### src/rtl/hazard_pkg.sv
// Shared constants and types for the hazard controller.
// Holds the bypass-select encoding, the FSM state encoding and the counter width.
package hazard_pkg;

    localparam logic [1:0] FWD_RF = 2'b00;
    localparam logic [1:0] FWD_MA = 2'b01;
    localparam logic [1:0] FWD_WB = 2'b10;

    localparam int CNT_W = 3;

    typedef enum logic [1:0] {
        ST_IDLE      = 2'd0,
        ST_LOAD_WAIT = 2'd1,
        ST_FLUSH     = 2'd2
    } hz_state_t;

endpackage

### src/rtl/hazard_fwd_port.sv
// Per-source-port bypass compare and select, plus the load-use hit for that port.
// Ports: en (port live), rs, ma_rd/ma_we/ma_is_load, wb_rd/wb_we -> sel, load_hit.
module hazard_fwd_port
    import hazard_pkg::*;
#(
    parameter int REG_AW = 5
) (
    input  logic              en,
    input  logic [REG_AW-1:0] rs,
    input  logic [REG_AW-1:0] ma_rd,
    input  logic              ma_we,
    input  logic              ma_is_load,
    input  logic [REG_AW-1:0] wb_rd,
    input  logic              wb_we
,   output logic [1:0]        sel,
    output logic              load_hit
);

    logic ma_match;
    logic wb_match;
    logic ma_fwd;

    // x0 is hardwired zero, so it never bypasses or hazards.
    assign ma_match = en && (|rs) && (rs == ma_rd) && ma_we;
    assign wb_match = en && (|rs) && (rs == wb_rd) && wb_we;
    // Load data is not ready in MA; that case is a stall, not a bypass.
    assign ma_fwd   = ma_match && !ma_is_load;
    assign load_hit = ma_match && ma_is_load;

    always_comb begin
        sel = FWD_RF;
        priority case (1'b1)
            ma_fwd:   sel = FWD_MA;
            wb_match: sel = FWD_WB;
            default:  sel = FWD_RF;
        endcase
    end

endmodule

### src/rtl/hazard_ctrl.sv
// Pipeline hazard controller: operand bypass selects, load-use stall, redirect flush.
// Ports: clk, rst (async, active-high), EX/MA/WB operand info, redirect -> fwd_sel,
// stall, bubble, flush, busy. Optional HAZARD_STATS_EN adds stall_cnt, flush_cnt,
// loaduse_cnt (32-bit saturating event counters).
module hazard_ctrl
    import hazard_pkg::*;
#(
    parameter int NUM_SRC     = 2,
    parameter int REG_AW      = 5,
    parameter int LOAD_LAT    = 1,
    parameter int FLUSH_DEPTH = 3
) (
    input  logic                      clk,
    input  logic                      rst,
    input  logic                      ex_valid,
    input  logic [NUM_SRC*REG_AW-1:0] ex_rs,
    input  logic [NUM_SRC-1:0]        ex_rs_used,
    input  logic [REG_AW-1:0]         ma_rd,
    input  logic                      ma_we,
    input  logic                      ma_is_load,
    input  logic [REG_AW-1:0]         wb_rd,
    input  logic                      wb_we,
    input  logic                      redirect,
    output logic [2*NUM_SRC-1:0]      fwd_sel,
    output logic                      stall,
    output logic                      bubble,
    output logic                      flush,
    output logic                      busy
`ifdef HAZARD_STATS_EN
,   output logic [31:0]               stall_cnt,
    output logic [31:0]               flush_cnt,
    output logic [31:0]               loaduse_cnt
`endif
);

    // The cycle spent in IDLE (or the redirect cycle) is the first of the
    // sequence, so the wait states only need LAT-1 / DEPTH-1 more cycles;
    // cnt holds the number of extra cycles after the current one.
    localparam int LW_RLD = (LOAD_LAT > 1) ? LOAD_LAT - 2 : 0;
    localparam int FL_RLD = (FLUSH_DEPTH > 1) ? FLUSH_DEPTH - 2 : 0;
    localparam logic [CNT_W-1:0] LW_RELOAD = CNT_W'(LW_RLD);
    localparam logic [CNT_W-1:0] FL_RELOAD = CNT_W'(FL_RLD);
    localparam bit LW_MULTI = (LOAD_LAT > 1);
    localparam bit FL_MULTI = (FLUSH_DEPTH > 1);

    hz_state_t        state, state_nx;
    logic [CNT_W-1:0] cnt, cnt_nx;
    logic [NUM_SRC-1:0] hit;
    logic             load_use;

    for (genvar i = 0; i < NUM_SRC; i++) begin : g_port
        hazard_fwd_port #(
            .REG_AW(REG_AW)
        ) u_port (
            .en        (ex_valid && ex_rs_used[i] && !rst),
            .rs        (ex_rs[i*REG_AW +: REG_AW]),
            .ma_rd     (ma_rd),
            .ma_we     (ma_we),
            .ma_is_load(ma_is_load),
            .wb_rd     (wb_rd),
            .wb_we     (wb_we),
            .sel       (fwd_sel[2*i +: 2]),
            .load_hit  (hit[i])
        );
    end

    assign load_use = |hit;

    always_ff @(posedge clk or posedge rst) begin
        if (rst) begin
            state <= ST_IDLE;
            cnt   <= '0;
        end else begin
            state <= state_nx;
            cnt   <= cnt_nx;
        end
    end

    always_comb begin
        state_nx = state;
        cnt_nx   = cnt;
        stall    = 1'b0;
        bubble   = 1'b0;
        flush    = 1'b0;
        unique case (state)
            ST_IDLE: begin
                if (redirect) begin
                    flush = 1'b1;
                    if (FL_MULTI) begin
                        state_nx = ST_FLUSH;
                        cnt_nx   = FL_RELOAD;
                    end
                end else if (load_use) begin
                    stall  = 1'b1;
                    bubble = 1'b1;
                    if (LW_MULTI) begin
                        state_nx = ST_LOAD_WAIT;
                        cnt_nx   = LW_RELOAD;
                    end
                end
            end
            ST_LOAD_WAIT: begin
                if (redirect) begin
                    flush = 1'b1;
                    if (FL_MULTI) begin
                        state_nx = ST_FLUSH;
                        cnt_nx   = FL_RELOAD;
                    end else begin
                        state_nx = ST_IDLE;
                        cnt_nx   = '0;
                    end
                end else begin
                    stall  = 1'b1;
                    bubble = 1'b1;
                    if (cnt == '0) state_nx = ST_IDLE;
                    else           cnt_nx   = cnt - 1'b1;
                end
            end
            ST_FLUSH: begin
                flush = 1'b1;
                if (redirect) begin
                    if (FL_MULTI) begin
                        cnt_nx = FL_RELOAD;
                    end else begin
                        state_nx = ST_IDLE;
                        cnt_nx   = '0;
                    end
                end else if (cnt == '0) begin
                    state_nx = ST_IDLE;
                end else begin
                    cnt_nx = cnt - 1'b1;
                end
            end
            default: begin
                state_nx = ST_IDLE;
                cnt_nx   = '0;
            end
        endcase
        // Reset must silence the outputs even before the async clear settles.
        if (rst) begin
            stall  = 1'b0;
            bubble = 1'b0;
            flush  = 1'b0;
        end
    end

    assign busy = (state != ST_IDLE) && !rst;

`ifdef HAZARD_STATS_EN
    always_ff @(posedge clk or posedge rst) begin
        if (rst) begin
            stall_cnt   <= '0;
            flush_cnt   <= '0;
            loaduse_cnt <= '0;
        end else begin
            if (stall && (stall_cnt != '1))
                stall_cnt <= stall_cnt + 32'd1;
            if (flush && (flush_cnt != '1))
                flush_cnt <= flush_cnt + 32'd1;
            if ((state == ST_IDLE) && load_use && (loaduse_cnt != '1))
                loaduse_cnt <= loaduse_cnt + 32'd1;
        end
    end
`endif

endmodule

### config.mk
export PLATFORM = ihp-sg13g2
export DESIGN_NAME = hazard_ctrl
export DESIGN_NICKNAME = d
export VERILOG_FILES = /design/src/rtl/hazard_pkg.sv /design/src/rtl/hazard_fwd_port.sv /design/src/rtl/hazard_ctrl.sv
export SDC_FILE = /design/constraint.sdc
export NUM_CORES = 1
export LEC_CHECK = 0
export BUFFER_PORTS_ARGS = -buffer_cell sg13g2_buf_2
export CAP_MARGIN = 0
export CORE_AREA = 17 17 80 83
export DETAILED_ROUTE_END_ITERATION = 10
export DIE_AREA = 0 0 97 100
export SKIP_LAST_GASP = 1
export SLEW_MARGIN = 20
export SYNTH_ARGS = -nofsm -noshare
export SYNTH_HDL_FRONTEND = slang
export SYNTH_SLANG_ARGS = --single-unit
### constraint.sdc
create_clock -name clk -period 2.1 [get_ports clk]
set_input_delay 0.315 -clock clk [delete_from_list [all_inputs] [get_ports clk]]
set_output_delay 0.315 -clock clk [all_outputs]
set_load 0.005 [all_outputs]
==> results.json, run 1 <==
{
  "status": "finished clean",
  "max_slew_margin": 0.946,
  "peakVddDrop_v": 0.000818,
  "place_inst": 118,
  "cts_tree": "built",
  "grt_util_all_layers": 0.0442,
  "leakage_nw": 148,
  "hp-class": "reg -> reg",
  "timing.fmax_mhz": 690,
  "dieWidth_um": 97,
  "drv_fanout": 0,
  "grt_max_degree": 8,
  "firstDrtPassIters": 4,
  "fin_crit_ns": 1.45,
  "drc_errors": 0,
  "syn_area_mm2": 0.00111,
  "dp_hpwl_um": 2540,
  "num_vias": 681,
  "yosysTopAreaCellShare": 0.221,
  "clk_pin_slew_worst_paths_ns": 0.04,
  "maxSlewViolCount": 0,
  "path_buf_inv": 2,
  "synth_area_leaders": "dfrbpq_1, xnor2_1, xor2_1",
  "syn_avg_cell_area_um2": 13.1,
  "holdBufCountCts": 0,
  "nNetsFinal": 152,
  "ys_warn_count": 1,
  "viasPerCell": 5.58,
  "grt_overflow_total": 0,
  "finClkSkew_ns": 0.00314,
  "start_kind": "input pin",
  "rsz0062_at_grt": "false",
  "critPathMostFrequentCell": "nor4_2",
  "slowest_delay_ns": 0.17,
  "ys_types": 22,
  "tritoncts.num_buffers": 3,
  "critPathArrivalTime_ns": 1.13,
  "num_io_pins": 37,
  "p_per_area_mw_per_mm2": 176,
  "crit_family": "simple AND/OR/NAND/NOR gates",
  "syn2layout_area_growth_pct": 30.4,
  "tns_ns": 0,
  "start_util": 0.294,
  "n_antenna_cell": 0,
  "cts_resized": 0,
  "numPortBuffers": 36,
  "holdWs_ns": 0.318,
  "hold_viol": 0,
  "grt_pass1_vias": 736,
  "synth_common_cells": "xnor2_1, xor2_1, nor2_1, a21oi_1, inv_1",
  "cp_cell_sequence": "buf_2 > nor4_2 > nor2b_1 > nor4_2 > nor2b_2 > nor4_2 > buf_2",
  "rows": 16,
  "power_uw": 255,
  "numClockSinks": 5,
  "final_util": 0.384,
  "yosysSeqAreaShare": 0.221,
  "cts_setup_buffers": 0,
  "cap_violations": 0,
  "crit_required_ns": 1.78,
  "cp_max_fo": 3,
  "setup-violations-final": 0,
  "ys_ff_latch": 5,
  "core_mm2": 0.00377,
  "htree_levels": 1,
  "tap_cells": 0,
  "drive_above_1_share": 0.377,
  "timing.final.crit_share": 0.690,
  "wl_um": 2860,
  "clkLatencyLatePin_ns": 0.14,
  "r2r_cells": 5,
  "die_area_mm2": 0.00970,
  "tightestPinTransition_ns": 0.136,
  "end_kind": "output pin",
  "die_height_um": 100,
  "avgRoutedWirePerCell_um": 23.5,
  "syn_nets": 114,
  "synthFlopType": "dfrbpq_1",
  "cts_buffer_depth": 2,
  "routabilityCongestion": 0.594,
  "yosysTopAreaCell": "dfrbpq_1",
  "final_cells": 122,
  "cts-root-buf": "buf_2",
  "synth_most_common_cell": "xnor2_1",
  "ant_nets": 0,
  "grt_pass1_wl_um": 4650,
  "syn_inst": 85,
  "slowest_stage": "nor2b_1",
  "drt_iter0_markers": 34,
  "whs_path_depth": 2,
  "grt_antenna_before_repair": 0,
  "cp_num_cells": 7,
  "crit_type": "in -> out"
}
[tightest hold or removal path: stages, from the launching register on]
cell and delay [ns]:
dfrbpq_1 0.19, inv_1 0.06, nor3_1 0.04
[through the flow]
| step | setup slack (ns) | instance area (µm²) |
|---|---|---|
| 2_1_floorplan | 0.812 | 1110 |
| 4_1_cts | 0.649 | 1450 |
| 6_report | 0.650 | 1450 |
| 3_3_place_gp | 0.675 | 1420 |
| 3_5_place_dp | 0.651 | 1420 |
| 5_1_grt | 0.580 | 1450 |
[report_power, final]
part           switching (mW)  total, mW  internal, mW
registers             0.00211      0.132         0.130
logic                  0.0353     0.0708        0.0355
clock network          0.0230     0.0525        0.0294
total                  0.0604      0.255         0.195
[placed cells by master (no fill, tap or decap), drive strengths merged]
| cell | Yosys | final |
|---|---|---|
| buf | 4 | 40 |
| xnor2 | 11 | 11 |
| xor2 | 9 | 9 |
| inv | 7 | 8 |
| nor2 | 8 | 8 |
| a21oi | 7 | 7 |
| nand2 | 5 | 5 |
| dfrbpq | 5 | 5 |
| nor4 | 5 | 5 |
| nor2b | 4 | 4 |
| nor3 | 3 | 3 |
| o21ai | 3 | 3 |
| nand4 | 3 | 3 |
| a22oi | 2 | 2 |
| nand2b | 2 | 2 |
| nand3 | 2 | 2 |
| and2 | 2 | 2 |
| or4 | 1 | 1 |
| and4 | 1 | 1 |
| or3 | 1 | 1 |
[metal layers]
layer,routed length (µm),up-vias,track usage
Metal1,-,363,-
Metal2,1450,299,0.115
Metal3,1340,19,0.0691
Metal4,68,0,0
Metal5,0,-,0
[flip-flops by register name (all words and copies together), names as in the netlist]
register  cells
cnt           3
state         2
[final cells by class]
class	instances	area [µm²]
Fill cell	267	2330
Multi-Input combinational cell	69	798
Timing Repair Buffer	37	334
Sequential cell	5	245
Inverter	7	38.1
Clock buffer	3	27.2
Clock inverter	1	5.44
[worst paths after layout]
check                           slack, ns      from    endpoint
worst max-delay path                 0.65  ex_rs[1]  fwd_sel[1]
min in group asynchronous            0.51       rst    state[0]
worst min-delay path                 0.32    cnt[2]      cnt[2]
max in group asynchronous            1.57       rst      cnt[1]
worst max register to register       1.31  state[0]      cnt[1]
worst min register to register       0.32    cnt[2]      cnt[2]
[logic make-up (layout without fill, tap and decap cells)]
kind of cell	count (synthesis)	in the layout	synth area share
flip-flops	5	5	0.221
AND/OR/NAND/NOR	37	37	0.356
XOR/XNOR	20	20	0.261
AO/OA/AOI/OAI	12	12	0.101
buffers and inverters	11	48	0.0605
Note: power is estimated with default switching activity, not from simulation.
==> run 2: changes to the inputs <==
==> constraint.sdc (replaced) <==
create_clock -name clk -period 1.2 [get_ports clk]
set_input_delay 0.18 -clock clk [delete_from_list [all_inputs] [get_ports clk]]
set_output_delay 0.18 -clock clk [all_outputs]
set_load 0.005 [all_outputs]
==> run 2 against run 1 <==
  * Worst hold slack lost 0.11 ns
  * Via count down 3.5%
  * Register-to-register slack got worse by 0.93 ns
  * Sequential power up 76%
  * Largest cell class unchanged
  * Flip-flop and latch count unchanged
  * Sequential share of layout area is 1.1 points lower
  * Highest routed layer unchanged
==> results.json, run 2 (synthesized netlist as in run 1, its figures left out) <==
{
  "timing.fmax_mhz": 873,
  "firstDrtPassIters": 4,
  "p_per_area_mw_per_mm2": 298,
  "grt_util_all_layers": 0.0432,
  "grt_overflow_total": 0,
  "fin_ws_ns": 0.0546,
  "numPortBuffers": 36,
  "final_cells": 122,
  "path_buf_inv": 2,
  "layout_common_cells": "buf_2, xnor2_1, xor2_1",
  "switching_share": 0.231,
  "pre_cts_ws_ns": 0.0336,
  "routabilityCongestion": 0.585,
  "start_util": 0.294,
  "maxSlewViolCount": 0,
  "die_area_mm2": 0.00970,
  "power.net_switching_uw": 107,
  "dieWidth_um": 97,
  "start_kind": "input pin",
  "final_util": 0.410,
  "wl_um": 2910,
  "avgRoutedWirePerCell_um": 23.9,
  "place_inst": 118,
  "numClockSinks": 5,
  "grt_max_degree": 9,
  "drt_iter0_markers": 40,
  "peakVddDrop_v": 0.000574,
  "crit_family": "simple AND/OR/NAND/NOR gates",
  "grt_antenna_before_repair": 0,
  "cts_setup_buffers": 0,
  "layout_commonest_cell": "buf_2",
  "num_io_pins": 37,
  "rows": 16,
  "clk_pin_slew_worst_paths_ns": 0.04,
  "die_height_um": 100,
  "setup-violations-final": 0,
  "num_vias": 657,
  "cp_cell_sequence": "buf_8 > xnor2_1 > nand3_1 > nor4_2 > nor2b_2 > nor4_2 > buf_2",
  "critPathMostFrequentCell": "nor4_2",
  "hold_viol": 0,
  "cts_buffer_depth": 2,
  "max_slew_margin": 0.941,
  "status": "finished clean",
  "n_antenna_cell": 0,
  "holdWs_ns": 0.210,
  "p_int_uw": 355,
  "slowest_delay_ns": 0.17,
  "drive_above_1_share": 0.393,
  "drc_errors": 0,
  "tightestPinTransition_ns": 0.148,
  "postPlaceCellArea_mm2": 0.00142,
  "rsz0062_at_grt": "true",
  "fin_crit_ns": 1.15,
  "syn2layout_area_growth_pct": 39.4,
  "crit_required_ns": 1.02,
  "grt_pass1_wl_um": 4450,
  "regMostFlops": "cnt",
  "power_frac_clock": 0.200,
  "finalInstanceArea_mm2": 0.00155,
  "core_mm2": 0.00377,
  "viasPerCell": 5.39,
  "crit_type": "in -> out",
  "dp_hpwl_um": 2490,
  "drv_fanout": 0,
  "nNetsFinal": 152,
  "htree_levels": 1,
  "hp-class": "in -> reg",
  "ant_nets": 0,
  "timing.final.crit_share": 0.954,
  "combPwrFrac": 0.297,
  "cts-root-buf": "buf_2",
  "end_kind": "output pin",
  "slowest_stage": "nor4_2",
  "pwr-share-seq": 0.503,
  "clkLatencyLatePin_ns": 0.14,
  "fill_cells": 251,
  "finClkSkew_ns": 0.00485,
  "cts_tree": "built",
  "tap_cells": 0,
  "largest_register_ffs": 3,
  "tritoncts.num_buffers": 3,
  "reg.largest.list": "cnt x3, state x2",
  "critPathArrivalTime_ns": 0.97,
  "leakage_nw": 145,
  "cap_violations": 0,
  "cp_max_fo": 2,
  "grt_pass1_vias": 713,
  "cts_resized": 0,
  "holdBufCountCts": 0
}
## run 2: routing by layer
layer / routed length [µm] / global-route usage / vias to the layer above
Metal4: 20 / 0 / 0
Metal1: - / - / 367
Metal5: 0 / 0 / -
Metal3: 1280 / 0.0668 / 6
Metal2: 1620 / 0.113 / 284
## run 2: metrics by stage
step,power (mW),setup TNS [ns]
2_1_floorplan,0.293,0
3_3_place_gp,0.353,0
3_5_place_dp,0.356,0
4_1_cts,0.449,0
5_1_grt,0.488,-0.0726
6_report,0.461,0
## run 2: path summary, 6_finish.rpt
kind / startpoint / to / slack (ns) / depth (start not counted)
max in group asynchronous: rst / cnt[0] / 0.83 / 2
setup reg to reg: state[0] / cnt[1] / 0.38 / 5
setup / recovery: ma_rd[1] / fwd_sel[1] / 0.05 / 7
min in group asynchronous: rst / state[0] / 0.35 / 2
hold / removal: redirect / cnt[2] / 0.21 / 2
hold reg to reg: cnt[2] / cnt[2] / 0.32 / 2
## run 2: layout make-up
class | instances | area (µm²) | share of cell area
inverters | 7 | 38.1 | 0.0246
repair buffers | 37 | 425 | 0.274
flip-flops and latches | 5 | 245 | 0.158
clock inverters | 1 | 5.44 | 0.00352
multi-input cells | 69 | 807 | 0.522
clock buffers | 3 | 27.2 | 0.0176
## run 2: power groups by stage
stage                     combinational (mW)  clock, mW  sequential, mW
after floorplan                       0.0616          0           0.231
after detailed placement               0.122          0           0.235
final                                  0.137     0.0923           0.232
after CTS                              0.122     0.0942           0.232
after global routing                   0.149      0.107           0.233
after global placement                 0.119          0           0.234
==> run 3: changes to the inputs <==
--- a/config.mk
+++ b/config.mk
@@ -10,6 +10,7 @@
 export CORE_AREA = 17 17 80 83
 export DETAILED_ROUTE_END_ITERATION = 10
 export DIE_AREA = 0 0 97 100
+export SETUP_SLACK_MARGIN = 0.3
 export SKIP_LAST_GASP = 1
 export SLEW_MARGIN = 20
 export SYNTH_ARGS = -nofsm -noshare
==> constraint.sdc (replaced) <==
create_clock -name clk -period 0.94 [get_ports clk]
set_input_delay 0.141 -clock clk [delete_from_list [all_inputs] [get_ports clk]]
set_output_delay 0.141 -clock clk [all_outputs]
set_load 0.005 [all_outputs]
==> run 3 against run 2 <==
  * The run now ends with negative setup slack unresolved
  * Via count increased by 18%
  * Critical endpoint is now stall
  * Power is 47% higher
  * Flip-flop and latch count stayed put
  * Combinational power is 90% higher
  * First-iteration DRC count rose by 43%
  * Register-to-register slack worse by 0.21 ns
  * Global-route usage up 0.59 points
  * Largest power group unchanged
  * Critical path type unchanged
  * Largest cell class unchanged
  * Worst hold slack got worse by 0.023 ns
  * Sequential power grew 29%
  * Design area is 29% higher
  * Die area stayed put
==> results.json, run 3 (synthesized netlist as in run 1, its figures left out) <==
{
  "status": "complete, but fails checks",
  "violations": "negative setup slack",
  "holdBufCountCts": 0,
  "avgRoutedWirePerCell_um": 24.6,
  "r2r_cells": 6,
  "fill_cells": 232,
  "finClkSkew_ns": 0.00164,
  "cap_violations": 0,
  "firstDrtPassIters": 4,
  "cts-root-buf": "buf_2",
  "cts_buffer_depth": 2,
  "drv_fanout": 0,
  "timing.fmax_mhz": 980,
  "rows": 16,
  "fin_ws_ns": -0.0801,
  "routabilityCongestion": 0.587,
  "grt_pass1_wl_um": 4970,
  "cts_tree": "built",
  "critPathArrivalTime_ns": 0.88,
  "worstHoldStart": "redirect",
  "final_util": 0.529,
  "layout_common_cells": "buf_2, buf_1, buf_8",
  "layout_commonest_cell": "buf_2",
  "start_kind": "input pin",
  "peakVddDrop_v": 0.000925,
  "finalInstanceArea_mm2": 0.00200,
  "regArea_um2": 249,
  "wl_um": 3540,
  "ant_nets": 0,
  "reg2reg_from": "state[1]",
  "dieWidth_um": 97,
  "grt_util_all_layers": 0.0491,
  "multi_input_area_um2": 873,
  "hp-class": "in -> reg",
  "fin_crit_ns": 1.02,
  "reg.largest.list": "cnt x3, state x2",
  "grt_max_degree": 9,
  "grt_overflow_total": 0,
  "regMostFlops": "cnt",
  "viasPerCell": 5.40,
  "clk_pin_slew_worst_paths_ns": 0.03,
  "setup-violations-final": 6,
  "tap_cells": 0,
  "tritoncts.num_buffers": 3,
  "nNetsFinal": 174,
  "postPlaceCellArea_mm2": 0.00152,
  "drt_iter0_markers": 57,
  "core_mm2": 0.00377,
  "max_slew_margin": 0.943,
  "end_kind": "output pin",
  "die_area_mm2": 0.00970,
  "p_per_area_mw_per_mm2": 339,
  "holdWs_ns": 0.187,
  "crit_required_ns": 0.80,
  "timing.rr.end": "state[1]",
  "grt_pass1_vias": 769,
  "htree_levels": 1,
  "numClockSinks": 5,
  "hold_viol": 0,
  "timing.final.crit_share": 1.09,
  "rsz0062_at_grt": "true",
  "maxSlewViolCount": 0,
  "syn2layout_area_growth_pct": 79.7,
  "drc_errors": 0,
  "crit_type": "in -> out",
  "tightestPinTransition_ns": 0.143,
  "num_io_pins": 37,
  "num_vias": 778,
  "largest_register_ffs": 3,
  "dp_hpwl_um": 2680,
  "die_height_um": 100,
  "ff2ff_setup_slack_ns": 0.17,
  "numPortBuffers": 36,
  "drive_above_1_share": 0.465,
  "leakage_nw": 125,
  "cp_max_fo": 3,
  "power_uw": 677,
  "holdPathEnd": "cnt[1]",
  "clkLatencyLatePin_ns": 0.14,
  "whs_path_depth": 2,
  "start_util": 0.294,
  "n_antenna_cell": 0,
  "grt_antenna_before_repair": 0
}
[run 3: cell types whose count changed in the layout (fill, tap and decap cells not counted), sizes merged]
cell	before	now
buf	40	62
[run 3: worst max-delay path: stages]
cell,delay (ns)
buf_2,0.08
nor4_2,0.14
a21oi_1,0.12
and4_1,0.12
o21ai_1,0.11
a21oi_2,0.08
buf_2,0.09
[run 3: area by class of cell]
| type | count | share of cell area |
|---|---|---|
| Multi-Input combinational cell | 69 | 0.437 |
| Clock buffer | 3 | 0.0136 |
| Inverter | 7 | 0.0218 |
| Clock inverter | 1 | 0.00273 |
| Timing Repair Buffer | 59 | 0.400 |
| Sequential cell | 5 | 0.125 |
[run 3: power by group]
part	switching (mW)	total (mW)	internal, mW
Sequential	0.00676	0.299	0.292
Combinational	0.0999	0.260	0.160
Clock	0.0522	0.118	0.0656
[run 3: per-stage QoR]
stage	worst slack, ns	setup TNS (ns)	cells
floorplan	0.0301	0	85
global placement	-0.104	-0.498	130
detailed placement	-0.130	-0.587	130
CTS	-0.0936	-0.401	137
global route	-0.157	-0.785	144
finish	-0.0801	-0.386	144
[run 3: per-layer routing]
layer	track usage	wire, µm	up-vias
Metal2	0.128	1920	349
Metal4	0	76	0
Metal1	-	-	411
Metal5	0	0	-
Metal3	0.0760	1540	18
[run 3: worst max path at each step]
| stage | slack (ns) | startpoint | to | cells past startpoint |
|---|---|---|---|---|
| finish | -0.08 | ex_rs[7] | stall | 7 |
| global route | -0.16 | ex_rs[5] | fwd_sel[3] | 7 |
| CTS | -0.09 | ma_rd[1] | stall | 7 |
| detailed placement | -0.13 | ex_rs[4] | stall | 7 |
| global placement | -0.10 | ex_rs[4] | stall | 7 |
| floorplan | 0.03 | ma_rd[0] | stall | 6 |
[run 3: timing repair]
item	4_1_cts	5_1_grt
endpoints found under the setup margin	11	13
resized for setup	23	15
gates cloned	0	0
pin swaps	12	12
setup buffers	3	7
